## src/rtl/alu_seq.sv

```systemverilog
// Registered ALU with valid/ready handshakes on both sides. Single-cycle ops
// are computed from latched operands one cycle after accept; MUL (shift-add)
// and DIV (restoring) iterate WIDTH cycles in a shared 2*WIDTH accumulator.
module alu_seq #(
  parameter int unsigned WIDTH = 8,
  parameter int unsigned CNT_W = $clog2(WIDTH) + 1
) (
  input  logic                 clk,
  input  logic                 rst,
  input  logic                 in_valid,
  output logic                 in_ready,
  input  logic [3:0]           opcode,
  input  logic [WIDTH-1:0]     operand1,
  input  logic [WIDTH-1:0]     operand2,
  output logic                 out_valid,
  input  logic                 out_ready,
  output logic [2*WIDTH-1:0]   result,
  output logic                 flagC,
  output logic                 flagZ
);

  localparam logic [1:0] StIdle = 2'd0;
  localparam logic [1:0] StBusy = 2'd1;
  localparam logic [1:0] StDone = 2'd2;

  localparam logic [3:0] OpAdd  = 4'd0;
  localparam logic [3:0] OpSub  = 4'd1;
  localparam logic [3:0] OpMul  = 4'd2;
  localparam logic [3:0] OpDiv  = 4'd3;
  localparam logic [3:0] OpAnd  = 4'd4;
  localparam logic [3:0] OpOr   = 4'd5;
  localparam logic [3:0] OpXor  = 4'd6;
  localparam logic [3:0] OpNot  = 4'd7;
  localparam logic [3:0] OpShl  = 4'd8;
  localparam logic [3:0] OpShr  = 4'd9;
  localparam logic [3:0] OpRol  = 4'd10;
  localparam logic [3:0] OpRor  = 4'd11;
  localparam logic [3:0] OpInc  = 4'd12;
  localparam logic [3:0] OpDec  = 4'd13;
  localparam logic [3:0] OpCmp  = 4'd14;
  localparam logic [3:0] OpPass = 4'd15;

  localparam logic [CNT_W-1:0] CntLast = CNT_W'(WIDTH);

  logic [1:0]           state_q,  state_d;
  logic [3:0]           op_q,     op_d;
  logic [WIDTH-1:0]     a_q,      a_d;
  logic [WIDTH-1:0]     b_q,      b_d;
  logic [2*WIDTH-1:0]   acc_q,    acc_d;
  logic [CNT_W-1:0]     cnt_q,    cnt_d;
  logic [2*WIDTH-1:0]   result_q, result_d;
  logic                 flag_c_q, flag_c_d;
  logic                 flag_z_q, flag_z_d;

  logic                 iterative;
  logic [WIDTH:0]       mul_sum;
  logic [2*WIDTH-1:0]   mul_next;
  logic [WIDTH:0]       div_shift;
  logic                 div_ge;
  logic [WIDTH-1:0]     div_diff;
  logic [WIDTH-1:0]     div_rem;
  logic [2*WIDTH-1:0]   div_next;
  logic [WIDTH:0]       add_sum;
  logic [WIDTH:0]       sub_diff;
  logic [WIDTH:0]       inc_sum;
  logic [WIDTH-1:0]     dec_val;
  logic [WIDTH-1:0]     res_hi;
  logic [WIDTH-1:0]     res_lo;
  logic [2*WIDTH-1:0]   alu_res;
  logic                 alu_c;
  logic                 alu_z;

  // Divide-by-zero short-circuits the iteration and finishes like a single-cycle op.
  assign iterative = (op_q == OpMul) || ((op_q == OpDiv) && (b_q != '0));

  // Shift-add step: acc holds {partial product, remaining multiplier bits}, LSB first.
  assign mul_sum  = {1'b0, acc_q[2*WIDTH-1:WIDTH]} + (acc_q[0] ? {1'b0, a_q} : '0);
  assign mul_next = {mul_sum, acc_q[WIDTH-1:1]};

  // Restoring step: acc holds {remainder, dividend bits shifting into quotient}.
  // The trial difference fits WIDTH bits whenever it is kept (remainder < divisor).
  assign div_shift = {acc_q[2*WIDTH-1:WIDTH], acc_q[WIDTH-1]};
  assign div_ge    = div_shift >= {1'b0, b_q};
  assign div_diff  = div_shift[WIDTH-1:0] - b_q;
  assign div_rem   = div_ge ? div_diff : div_shift[WIDTH-1:0];
  assign div_next  = {div_rem, acc_q[WIDTH-2:0], div_ge};

  assign add_sum  = {1'b0, a_q} + {1'b0, b_q};
  assign sub_diff = {1'b0, a_q} - {1'b0, b_q};
  assign inc_sum  = {1'b0, a_q} + (WIDTH+1)'(1);
  assign dec_val  = a_q - WIDTH'(1);

  // Final result and flags from latched operands (or the finished accumulator).
  always_comb begin
    res_hi = '0;
    res_lo = '0;
    alu_c  = 1'b0;
    unique case (op_q)
      OpAdd:  begin res_lo = add_sum[WIDTH-1:0];  alu_c = add_sum[WIDTH];  end
      OpSub:  begin res_lo = sub_diff[WIDTH-1:0]; alu_c = sub_diff[WIDTH]; end
      OpMul:  begin res_hi = acc_q[2*WIDTH-1:WIDTH]; res_lo = acc_q[WIDTH-1:0]; end
      OpDiv: begin
        if (b_q == '0) begin
          res_hi = '1;
          res_lo = '1;
          alu_c  = 1'b1;
        end else begin
          res_hi = acc_q[2*WIDTH-1:WIDTH];
          res_lo = acc_q[WIDTH-1:0];
        end
      end
      OpAnd:  res_lo = a_q & b_q;
      OpOr:   res_lo = a_q | b_q;
      OpXor:  res_lo = a_q ^ b_q;
      OpNot:  res_lo = ~a_q;
      OpShl:  begin res_lo = {a_q[WIDTH-2:0], 1'b0};       alu_c = a_q[WIDTH-1]; end
      OpShr:  begin res_lo = {1'b0, a_q[WIDTH-1:1]};       alu_c = a_q[0];       end
      OpRol:  begin res_lo = {a_q[WIDTH-2:0], a_q[WIDTH-1]}; alu_c = a_q[WIDTH-1]; end
      OpRor:  begin res_lo = {a_q[0], a_q[WIDTH-1:1]};     alu_c = a_q[0];       end
      OpInc:  begin res_lo = inc_sum[WIDTH-1:0]; alu_c = inc_sum[WIDTH]; end
      OpDec:  begin res_lo = dec_val;            alu_c = (a_q == '0);    end
      OpCmp:  alu_c = (a_q < b_q);
      OpPass: res_lo = b_q;
      default: ;
    endcase
    alu_res = {res_hi, res_lo};
    alu_z   = (op_q == OpCmp) ? (a_q == b_q) : (alu_res == '0);
  end

  // Next-state: accept in IDLE, iterate or finish in BUSY, hold in DONE until drained.
  always_comb begin
    state_d  = state_q;
    op_d     = op_q;
    a_d      = a_q;
    b_d      = b_q;
    acc_d    = acc_q;
    cnt_d    = cnt_q;
    result_d = result_q;
    flag_c_d = flag_c_q;
    flag_z_d = flag_z_q;
    unique case (state_q)
      StIdle: begin
        if (in_valid) begin
          op_d    = opcode;
          a_d     = operand1;
          b_d     = operand2;
          cnt_d   = '0;
          acc_d   = (opcode == OpDiv) ? {{WIDTH{1'b0}}, operand1} : {{WIDTH{1'b0}}, operand2};
          state_d = StBusy;
        end
      end
      StBusy: begin
        if (iterative && (cnt_q != CntLast)) begin
          cnt_d = cnt_q + CNT_W'(1);
          acc_d = (op_q == OpMul) ? mul_next : div_next;
        end else begin
          result_d = alu_res;
          flag_c_d = alu_c;
          flag_z_d = alu_z;
          state_d  = StDone;
        end
      end
      StDone: begin
        if (out_ready) state_d = StIdle;
      end
      default: state_d = StIdle;
    endcase
  end

  // State registers with synchronous reset; reset drops any in-flight op.
  always_ff @(posedge clk) begin
    if (rst) begin
      state_q  <= StIdle;
      op_q     <= '0;
      a_q      <= '0;
      b_q      <= '0;
      acc_q    <= '0;
      cnt_q    <= '0;
      result_q <= '0;
      flag_c_q <= 1'b0;
      flag_z_q <= 1'b0;
    end else begin
      state_q  <= state_d;
      op_q     <= op_d;
      a_q      <= a_d;
      b_q      <= b_d;
      acc_q    <= acc_d;
      cnt_q    <= cnt_d;
      result_q <= result_d;
      flag_c_q <= flag_c_d;
      flag_z_q <= flag_z_d;
    end
  end

  assign in_ready  = (state_q == StIdle);
  assign out_valid = (state_q == StDone);
  assign result    = result_q;
  assign flagC     = flag_c_q;
  assign flagZ     = flag_z_q;

endmodule

```

## config.mk

```make
export PLATFORM = ihp-sg13g2
export DESIGN_NAME = alu_seq
export DESIGN_NICKNAME = d
export VERILOG_FILES = /design/src/rtl/alu_seq.sv
export SDC_FILE = /design/constraint.sdc
export NUM_CORES = 1
export LEC_CHECK = 0
export BUFFER_PORTS_ARGS = -buffer_cell sg13g2_buf_2
export CAP_MARGIN = 10
export CORE_MARGIN = 20
export CORE_UTILIZATION = 42
export DETAILED_ROUTE_END_ITERATION = 10
export GPL_ROUTABILITY_DRIVEN = 1
export PLACE_DENSITY = 0.58
export SLEW_MARGIN = 20
export SYNTH_ARGS = -nofsm -noshare
export SYNTH_HDL_FRONTEND = slang
export SYNTH_SLANG_ARGS = --single-unit
```

## constraint.sdc

```tcl
create_clock -name clk -period 2.5 [get_ports clk]
set_clock_uncertainty 0.2 [all_clocks]
set_input_delay 0.25 -clock clk [delete_from_list [all_inputs] [get_ports clk]]
set_output_delay 0.25 -clock clk [all_outputs]
set_load 0.02 [all_outputs]
```

==> flow_summary.yaml, run 1 <==
logic_synthesis:
  ys_types: 37
  synth_top_flop_cell: "dfrbpq_1"
  synth_area_mm2: 0.01057
  yosys_register_bits: 60
  synth_warnings: 1
  syn_inst: 863
  avgSynthCellArea_um2: 12.25
  ys_seq_area_share_pct: 27.81
die:
  rows: 41
  tapCellCount: 0
  initial_core_util_pct: 43.05
  coreArea_mm2: 0.02455
  io_pins: 44
  die_h_um: 198.6
  die_w_um: 198.6
  die-area_mm2: 0.03945
grt:
  antenna_found_initial: 0
  busiest_layer: "Metal2"
  grt_pass1_wl_um: 43620
  metal2_usage_pct: 24.28
  grt_overflow: 0
  first_global_vias: 6453
  globalRoutemetal4Util_pct: 0.4312
  track_usage_pct: 9.661
  metal3_usage_pct: 15.03
  grt_max_degree: 17
pwr:
  p_leak_nw: 810.8
  total_power_mw: 3.304
  ir_drop_mv: 28.20
  power_density_mw_per_mm2: 266.8
finish:
  antennaDiodeCount: 0
  syn_to_final_growth_pct: 17.15
  nets: 1037
  drive_above_1_share_pct: 7.094
  stdcell_count: 1015
sta:
  drv_fanout: 1
  finalSetupViolations: 0
  tightest_slew_ns: 0.4857
  timing_hold_violations_final: 0
  grt_setup_unrepaired: "no"
  max_freq_ghz: 0.4384
  fin_crit_sh_pct: 91.23
  min_period_ns: 2.281
  slew_violations: 0
  setup_tns_ns: 0
  relSlewSlack_pct: 80.63
cts:
  clk_path_buf_depth: 2
  postCtsSetupBuffers: 0
  root_buffer: "buf_8"
  ctsResizeCount: 0
  clock_sinks: 60
  clock_latency_ns: 0.30
  htreeDepth: 4
  cts_tree: "done"
  clk_pin_slew_ns: 0.03
  cts_buffers: 17
setup_path:
  critPathLaunchType: "flip-flop"
  slowest_stage: "a221oi_1"
  worst_ep_arrival_time_ns: 2.26
  rr_worst_depth: 10
  crit_buf_inv: 1
  cp_top_family: "compound AO/OA/AOI/OAI gates"
  worstPathCellList: "buf_1 -> a22oi_1 -> or4_1 -> a221oi_1 -> nor4_1 -> nor2_1 -> xnor2_1 -> a221oi_1 -> and4_1 -> a21o_1"
  cp.depth: 10
  required_ns: 2.48
  cp_slowest_stage_delay_ns: 0.27
  crit_path_end_kind: "flip-flop"
  crit_top_cell: "a221oi_1"
  worst-path-max-fanout: 8
  crit_type: "flip-flop to flip-flop"
run:
  cap_violations: 0
routing:
  drc: 0
  drt-total-wl_um: 28180
  initialDrtViolationCount: 480
  ant_nets: 0
  vias_per_cell: 6.598
  vias: 6697
  wl_per_cell_um: 27.76
  firstDrtPassIters: 4
placement:
  dpl.hpwl_um: 23160
  port_buffers: 43
  dpl.cell_count: 973
  gp_congestion: 0.5700
worst_hold_path:
  min_path_type: "primary input to flip-flop"
  hold_depth: 3
run_status:
  violations: "max-fanout violations"
  outcome: "finished with violations"
==> tightest hold or removal path: stages <==
cell and delay, ns:
buf_2 0.09, buf_1 0.15, a221oi_1 0.06
==> placed cells by master, fill, tap and decap left out, types with 2 or more instances in the layout <==
cell type	count
nor3_1	19
nor2b_1	28
and4_1	3
buf_1	95
a21oi_1	98
or4_1	2
nand2b_1	22
and3_1	4
nand4_1	13
a21o_1	15
tiehi	60
mux2_1	13
a221oi_1	33
xnor2_1	30
buf_16	16
nand2_1	110
o21ai_1	58
inv_1	30
and2_1	19
or2_1	12
nor2_2	3
nand3_1	26
a22oi_1	24
or3_1	3
nor2_1	107
dlygate4sd3_1	21
nor4_1	20
buf_2	47
dfrbpq_1	60
xor2_1	10
nand3b_1	7
==> repair_timing <==
action,4_1_cts,5_1_grt
endpoints found under the setup margin,0,0
hold buffers,21,0
endpoints found under the hold margin,21,0
==> per-stage QoR <==
stage	hold WS [ns]	utilization [%]	setup WS [ns]	cell area, um^2
2_1_floorplan	0.08056	-	0.7222	11000
3_3_place_gp	0.09253	45.90	0.3491	11270
3_5_place_dp	0.1001	45.90	0.2784	11270
4_1_cts	0.06631	50.44	0.2845	12380
5_1_grt	0.08759	50.44	0.1136	12380
6_report	0.09464	50.44	0.2192	12380
==> Yosys cell counts (2+ instances only) <==
cell      number  area [um^2]
nand2_1      110        798.3
nor2_1       107        776.6
a21oi_1       98        889.1
dfrbpq_1      60         2939
o21ai_1       58        526.2
buf_1         51        370.1
a221oi_1      33        479.0
buf_2         30        272.2
xnor2_1       30        435.5
nor2b_1       28        254.0
inv_1         26        141.5
nand3_1       26        235.9
a22oi_1       24        260.4
nand2b_1      22        199.6
nor4_1        20        217.7
and2_1        19        172.4
nor3_1        19        172.4
a21o_1        15        190.5
mux2_1        13        235.9
nand4_1       13        141.5
or2_1         12        108.9
xor2_1        10        145.2
buf_4          7        101.6
nand3b_1       7        88.91
and3_1         4        50.80
and4_1         3        43.55
buf_8          3        70.76
nor2_2         3        32.66
or3_1          3        38.10
or4_1          2        29.03
==> cell type report <==
| cell class | count | area, um^2 |
|---|---|---|
| Sequential cell | 60 | 2939 |
| Clock inverter | 4 | 21.77 |
| Inverter | 27 | 148.8 |
| Tie cell | 60 | 435.5 |
| Clock buffer | 17 | 749.3 |
| Multi-Input combinational cell | 683 | 6613 |
| Timing Repair Buffer | 164 | 1473 |
| Fill cell | 1514 | 12170 |
==> logic make-up after synthesis <==
logic type	synth area share, %
other cells	0.06868
flops	27.81
buf+inv	9.546
xor+xnor	5.494
mux	2.592
simple gates	32.16
compound gates	22.33
==> registers in the layout, summed over array words and instances (netlist names) <==
name and count:
op_q 4, result 16, cnt_q 4, flagZ 1, acc_q 16, b_q 8, state_q 2, a_q 8
flagC 1
==> power breakdown <==
group / total (mW) / internal, mW / switching [mW]
Sequential: 1.40 / 1.36 / 0.0416
Clock: 1.33 / 0.961 / 0.365
Combinational: 0.578 / 0.222 / 0.356
Total: 3.30 / 2.54 / 0.763
==> worst paths after layout <==
check,from,end,slack [ns]
setup reg to reg,a_q[1]$_SDFFE_PP0P_,flagZ$_SDFFE_PP0P_,0.22
hold reg to reg,result[10]$_SDFFE_PP0P_,result[10]$_SDFFE_PP0P_,0.10
setup / recovery,a_q[1]$_SDFFE_PP0P_,flagZ$_SDFFE_PP0P_,0.22
hold / removal,rst,flagC$_SDFFE_PP0P_,0.09
==> routing by layer <==
layer   vias to the layer above  share of wire, %  wire [um]
Metal1                     3275                 -          -
Metal2                     3028                48      13400
Metal3                      388                44      12350
Metal4                        6               8.5       2406
Metal5                        -             0.071         20
Note: power is estimated with default switching activity, not from simulation.
==> inputs of run 2 (changes only) <==
--- a/config.mk
+++ b/config.mk
@@ -7,11 +7,14 @@
 export LEC_CHECK = 0
 export BUFFER_PORTS_ARGS = -buffer_cell sg13g2_buf_2
 export CAP_MARGIN = 10
+export CELL_PAD_IN_SITES_DETAIL_PLACEMENT = 1
+export CELL_PAD_IN_SITES_GLOBAL_PLACEMENT = 2
 export CORE_MARGIN = 20
-export CORE_UTILIZATION = 42
+export CORE_UTILIZATION = 39
+export CTS_BUF_LIST = sg13g2_buf_8
 export DETAILED_ROUTE_END_ITERATION = 10
 export GPL_ROUTABILITY_DRIVEN = 1
-export PLACE_DENSITY = 0.58
+export PLACE_DENSITY = 0.82
 export SLEW_MARGIN = 20
 export SYNTH_ARGS = -nofsm -noshare
 export SYNTH_HDL_FRONTEND = slang
==> run 2 against run 1 <==
Compared with the run above:
- the run still ends with max-fanout violations unresolved
- core utilization down 4.9 points
- via count grew 0.55%
- first-iteration DRC count down 13%
- non-clock buffer count down 9
- clock-buffer cell count did not move
- highest routed layer unchanged
- setup slack better by 0.048 ns
- critical path depth rose by 1
- clock power shrank 41%
- design area shrank 4.2%
- cell count decreased by 0.89%
- critical path type unchanged
- combinational power rose by 2%
==> flow_summary.yaml, run 2 (synthesis gave the netlist of run 1 again) <==
worst_hold_path:
  min_to: "b_q[0]$_SDFFE_PP0P_"
  holdCritStartpoint: "operand2[0]"
  hold_depth: 3
  min_path_type: "primary input to flip-flop"
run_status:
  outcome: "finished with violations"
  violations: "max-fanout violations"
placement:
  post_dp_cell_area_mm2: 0.01126
  place_ws_ns: 0.3115
  gp_congestion: 0.5624
  port_buffers: 43
  dpl.hpwl_um: 26070
finish:
  fillers: 2006
  layout.cells.most_common: "nand2_1"
  syn_to_final_growth_pct: 12.27
  nets: 1028
  antennaDiodeCount: 0
  layout_common_cells: "nand2_1, nor2_1, buf_1"
  stdcell_area_mm2: 0.01187
  drive_above_1_share_pct: 6.859
grt:
  grt_pass1_wl_um: 48070
  track_usage_pct: 10.10
  first_global_vias: 6740
  antenna_found_initial: 0
  grt_max_degree: 17
  grt_overflow: 0
routing:
  firstDrtPassIters: 4
  wl_per_cell_um: 31.70
  drt-total-wl_um: 31890
  ant_nets: 0
  vias_per_cell: 6.694
  drc: 0
  initialDrtViolationCount: 417
  vias: 6734
setup_path:
  rr_worst_depth: 11
  critPathLaunchType: "flip-flop"
  required_ns: 2.41
  reg2reg_from: "op_q[3]$_SDFFE_PP0P_"
  worst_ep_arrival_time_ns: 2.15
  r2r_end: "acc_q[13]$_SDFFE_PP0P_"
  crit_type: "flip-flop to flip-flop"
  worst-path-max-fanout: 8
  crit_path_end_kind: "flip-flop"
  r2r_setup_slack_ns: 0.27
sta:
  relSlewSlack_pct: 83.18
  slew_violations: 0
  min_period_ns: 2.233
  tightest_slew_ns: 0.4217
  finalSetupViolations: 0
  max_freq_ghz: 0.4479
  grt_setup_unrepaired: "no"
  fin_ws_ns: 0.2671
  timing_hold_violations_final: 0
  setup_tns_ns: 0
  fin_crit_sh_pct: 89.32
  drv_fanout: 1
die:
  coreArea_mm2: 0.02606
  die_w_um: 204.6
  io_pins: 44
  die-area_mm2: 0.04187
  die_h_um: 204.6
  tapCellCount: 0
  rows: 42
  initial_core_util_pct: 40.55
cts:
  clock_latency_ns: 0.23
  clk_path_buf_depth: 2
  cts_tree: "done"
  root_buffer: "buf_8"
  cts_buffers: 17
  clock_sinks: 60
  clk_pin_slew_ns: 0.03
  postCtsSetupBuffers: 0
  htreeDepth: 4
pwr:
  p_leak_nw: 825.8
  power_density_mw_per_mm2: 234.0
  ir_drop_mv: 4.011
run:
  cap_violations: 0
## run 2: worst max-delay path, stage by stage (launching register included)
cell and delay (ns):
dfrbpq_1 0.26, buf_1 0.17, nor2b_1 0.16, nand2_1 0.18, nor4_1 0.31, buf_1 0.20
nand2_1 0.13, nor4_1 0.17, o21ai_1 0.10, nand3_1 0.05, nor2b_1 0.10, a21o_1 0.08
## run 2: layout make-up
class	instances	area [um^2]	share of cell area, %
inverter	27	148.8	1.254
clock inverter	4	21.77	0.1835
timing repair buffer	155	1306	11.01
tie	60	435.5	3.670
sequential	60	2939	24.77
clock buffer	17	401.0	3.379
multi-input combinational	683	6613	55.73
## run 2: what timing repair did
| action | CTS | global route |
|---|---|---|
| resized for setup | 0 | 0 |
| hold buffers | 10 | 1 |
| endpoints found under the hold margin | 10 | 1 |
## run 2: metrics by stage
| stage | std cells | utilization [%] | power (mW) | hold slack [ns] |
|---|---|---|---|---|
| 3_5_place_dp | 974 | 43.22 | 1.978 | 0.1023 |
| 4_1_cts | 1005 | 45.47 | 2.786 | 0.001209 |
| 2_1_floorplan | 922 | - | 1.805 | 0.08056 |
| 5_1_grt | 1006 | 45.53 | 2.898 | 0.007382 |
| 3_3_place_gp | 974 | 43.22 | 1.964 | 0.09285 |
| 6_report | 1006 | 45.53 | 2.777 | 0.01440 |
## run 2: power by group
part	internal (mW)	switching, mW
Sequential	1.36	0.0408
Clock	0.498	0.288
Combinational	0.214	0.378
## run 2: how the worst max path moves through the flow
| stage | slack [ns] | start | endpoint | cells after the start |
|---|---|---|---|---|
| finish | 0.27 | op_q[3]$_SDFFE_PP0P_ | acc_q[13]$_SDFFE_PP0P_ | 11 |
| global route | 0.12 | op_q[3]$_SDFFE_PP0P_ | acc_q[13]$_SDFFE_PP0P_ | 11 |
| CTS | 0.29 | op_q[3]$_SDFFE_PP0P_ | acc_q[13]$_SDFFE_PP0P_ | 11 |
| detailed placement | 0.31 | op_q[3]$_SDFFE_PP0P_ | acc_q[13]$_SDFFE_PP0P_ | 11 |
| global placement | 0.34 | a_q[3]$_SDFFE_PP0P_ | flagZ$_SDFFE_PP0P_ | 10 |
| floorplan | 0.72 | a_q[1]$_SDFFE_PP0P_ | result[7]$_SDFFE_PP0P_ | 10 |
## run 2: per-layer routing
metal | up-vias | track usage [%] | wire, um
Metal5 | - | 0 | 11
Metal4 | 4 | 0.5583 | 1875
Metal3 | 284 | 15.64 | 13720
Metal2 | 3188 | 25.34 | 16280
Metal1 | 3258 | - | -
==> inputs of run 3 (changes only) <==
--- a/config.mk
+++ b/config.mk
@@ -14,7 +14,7 @@
 export CTS_BUF_LIST = sg13g2_buf_8
 export DETAILED_ROUTE_END_ITERATION = 10
 export GPL_ROUTABILITY_DRIVEN = 1
-export PLACE_DENSITY = 0.82
+export PLACE_DENSITY_LB_ADDON = 0.1
 export SLEW_MARGIN = 20
 export SYNTH_ARGS = -nofsm -noshare
 export SYNTH_HDL_FRONTEND = slang
==> constraint.sdc (replaced) <==
create_clock -name clk -period 2.5 [get_ports clk]
set_clock_uncertainty 0.2 [all_clocks]
set_input_delay 0.25 -clock clk [delete_from_list [all_inputs] [get_ports clk]]
set_output_delay 0.25 -clock clk [all_outputs]
set_load 0.1 [all_outputs]
==> run 3 against run 2 <==
Compared with the run above:
- the flow still finishes with violations (max-fanout violations)
- power rose by 1.9%
- die area did not move
- setup slack got worse by 0.0092 ns
- hold slack got worse by 0.0016 ns
- sequential power barely moved
- cell count fell by 0.20%
- clock-buffer cell count did not move
- combinational power rose by 5.9%
- sequential cell count did not move
- non-clock buffer count fell by 2
- via count fell by 0.33%
- global-route usage rose by 0.090 points
==> flow_summary.yaml, run 3 (synthesis gave the netlist of run 1 again) <==
finish:
  fillers: 2025
  drive_above_1_share_pct: 7.271
  syn_to_final_growth_pct: 12.09
  layout.cells.most_common: "nand2_1"
  antennaDiodeCount: 0
  nets: 1026
  layout_common_cells: "nand2_1, nor2_1, a21oi_1"
grt:
  grt_pass1_wl_um: 48250
  busiest_layer: "Metal2"
  first_global_vias: 6719
  metal3_usage_pct: 15.61
  track_usage_pct: 10.19
  globalRoutemetal4Util_pct: 0.1896
  grt_overflow: 0
  metal2_usage_pct: 26.16
  grt_max_degree: 17
  antenna_found_initial: 0
worst_hold_path:
  min_to: "op_q[1]$_SDFFE_PP0P_"
  min_path_type: "primary input to flip-flop"
  holdCritStartpoint: "opcode[1]"
  hold_depth: 3
cts:
  clk_pin_slew_ns: 0.03
  htreeDepth: 4
  cts_tree: "done"
  root_buffer: "buf_8"
  clock_latency_ns: 0.23
  cts_buffers: 17
  clock_sinks: 60
  clk_path_buf_depth: 2
setup_path:
  worst-path-max-fanout: 8
  crit_path_end_kind: "flip-flop"
  crit_type: "flip-flop to flip-flop"
  rr_worst_depth: 10
  critPathLaunchType: "flip-flop"
  r2r_end: "result[7]$_SDFFE_PP0P_"
  required_ns: 2.42
  worst_ep_arrival_time_ns: 2.16
  r2r_setup_slack_ns: 0.26
  reg2reg_from: "b_q[1]$_SDFFE_PP0P_"
sta:
  relSlewSlack_pct: 81.53
  max_freq_ghz: 0.4460
  tightest_slew_ns: 0.4632
  drv_fanout: 1
  setup_tns_ns: 0
  grt_setup_unrepaired: "no"
  fin_ws_ns: 0.2579
  finalSetupViolations: 0
  timing_hold_violations_final: 0
  fin_crit_sh_pct: 89.69
  slew_violations: 0
  min_period_ns: 2.242
placement:
  port_buffers: 43
  dpl.hpwl_um: 26180
  gp_congestion: 0.5719
  place_ws_ns: 0.3038
routing:
  wl_per_cell_um: 31.82
  wl_metal2_um: 16410
  route.metal4.wl_um: 1572
  drc: 0
  vias: 6712
  vias_per_cell: 6.685
  initialDrtViolationCount: 396
  ant_nets: 0
  drt-total-wl_um: 31950
  wl_metal3_um: 13880
  firstDrtPassIters: 5
pwr:
  power_density_mw_per_mm2: 238.9
  p_leak_nw: 825.6
  ir_drop_mv: 10.55
run_status:
  outcome: "finished with violations"
  violations: "max-fanout violations"
die:
  rows: 42
  die_w_um: 204.6
  die_h_um: 204.6
  initial_core_util_pct: 40.55
  tapCellCount: 0
  coreArea_mm2: 0.02606
  die-area_mm2: 0.04187
  io_pins: 44
run:
  cap_violations: 0
-- run 3: changes by cell type in the layout (fill, tap and decap cells not counted), sizes merged --
cell         change
buf              +1
dlygate4sd3      -3
-- run 3: area by class of cell --
class	instances	area [um^2]	share of cell area, %
Clock inverter	4	21.77	0.1838
Timing Repair Buffer	153	1286	10.86
Multi-Input combinational cell	683	6613	55.83
Clock buffer	17	401.0	3.385
Sequential cell	60	2939	24.81
Tie cell	60	435.5	3.676
Inverter	27	148.8	1.256
-- run 3: how the worst max path moves through the flow --
stage	startpoint	end	slack, ns	depth (start not counted)
after floorplan	state_q[0]$_SDFFE_PP0P_	acc_q[13]$_SDFFE_PP0P_	0.64	8
after global placement	a_q[3]$_SDFFE_PP0P_	result[7]$_SDFFE_PP0P_	0.38	10
after detailed placement	a_q[1]$_SDFFE_PP0P_	result[7]$_SDFFE_PP0P_	0.30	10
after CTS	a_q[3]$_SDFFE_PP0P_	result[7]$_SDFFE_PP0P_	0.31	10
after global routing	a_q[3]$_SDFFE_PP0P_	result[7]$_SDFFE_PP0P_	0.18	10
final	b_q[1]$_SDFFE_PP0P_	result[7]$_SDFFE_PP0P_	0.26	10
-- run 3: power by group --
group	total (mW)	internal (mW)	switching, mW
combinational	0.627	0.214	0.413
clock	0.801	0.498	0.302
sequential	1.40	1.36	0.0447
total	2.83	2.07	0.760
-- run 3: critical path, cell delays in order, from the launching register on --
cell and delay (ns):
dfrbpq_1 0.23, buf_1 0.20, a22oi_1 0.17, or4_1 0.22
a221oi_1 0.23, nor4_1 0.12, nor4_2 0.24, xnor2_1 0.14
a221oi_1 0.19, a21oi_1 0.11, nor2b_1 0.09
-- run 3: timing repair --
action / in CTS / in global routing
setup buffers: 0 / 0
gates resized for setup: 0 / 0
hold endpoints to repair: 7 / 1
hold buffers: 7 / 1
-- run 3: routing by layer --
| metal | part of all wire, % | vias up |
|---|---|---|
| Metal1 | - | 3249 |
| Metal2 | 51 | 3209 |
| Metal3 | 43 | 250 |
| Metal4 | 4.9 | 4 |
| Metal5 | 0.25 | - |
-- run 3: through the flow --
stage | cell area, um^2 | hold WS [ns] | power [mW] | util, % | cells
6_report | 11850 | 0.01278 | 2.830 | 45.45 | 1004
5_1_grt | 11850 | 0.01132 | 2.955 | 45.45 | 1004
4_1_cts | 11830 | 0.0005152 | 2.842 | 45.39 | 1003
3_5_place_dp | 11290 | 0.09745 | 2.025 | 43.33 | 975
3_3_place_gp | 11290 | 0.09478 | 2.011 | 43.33 | 975
2_1_floorplan | 11000 | 0.08056 | 1.841 | - | 922
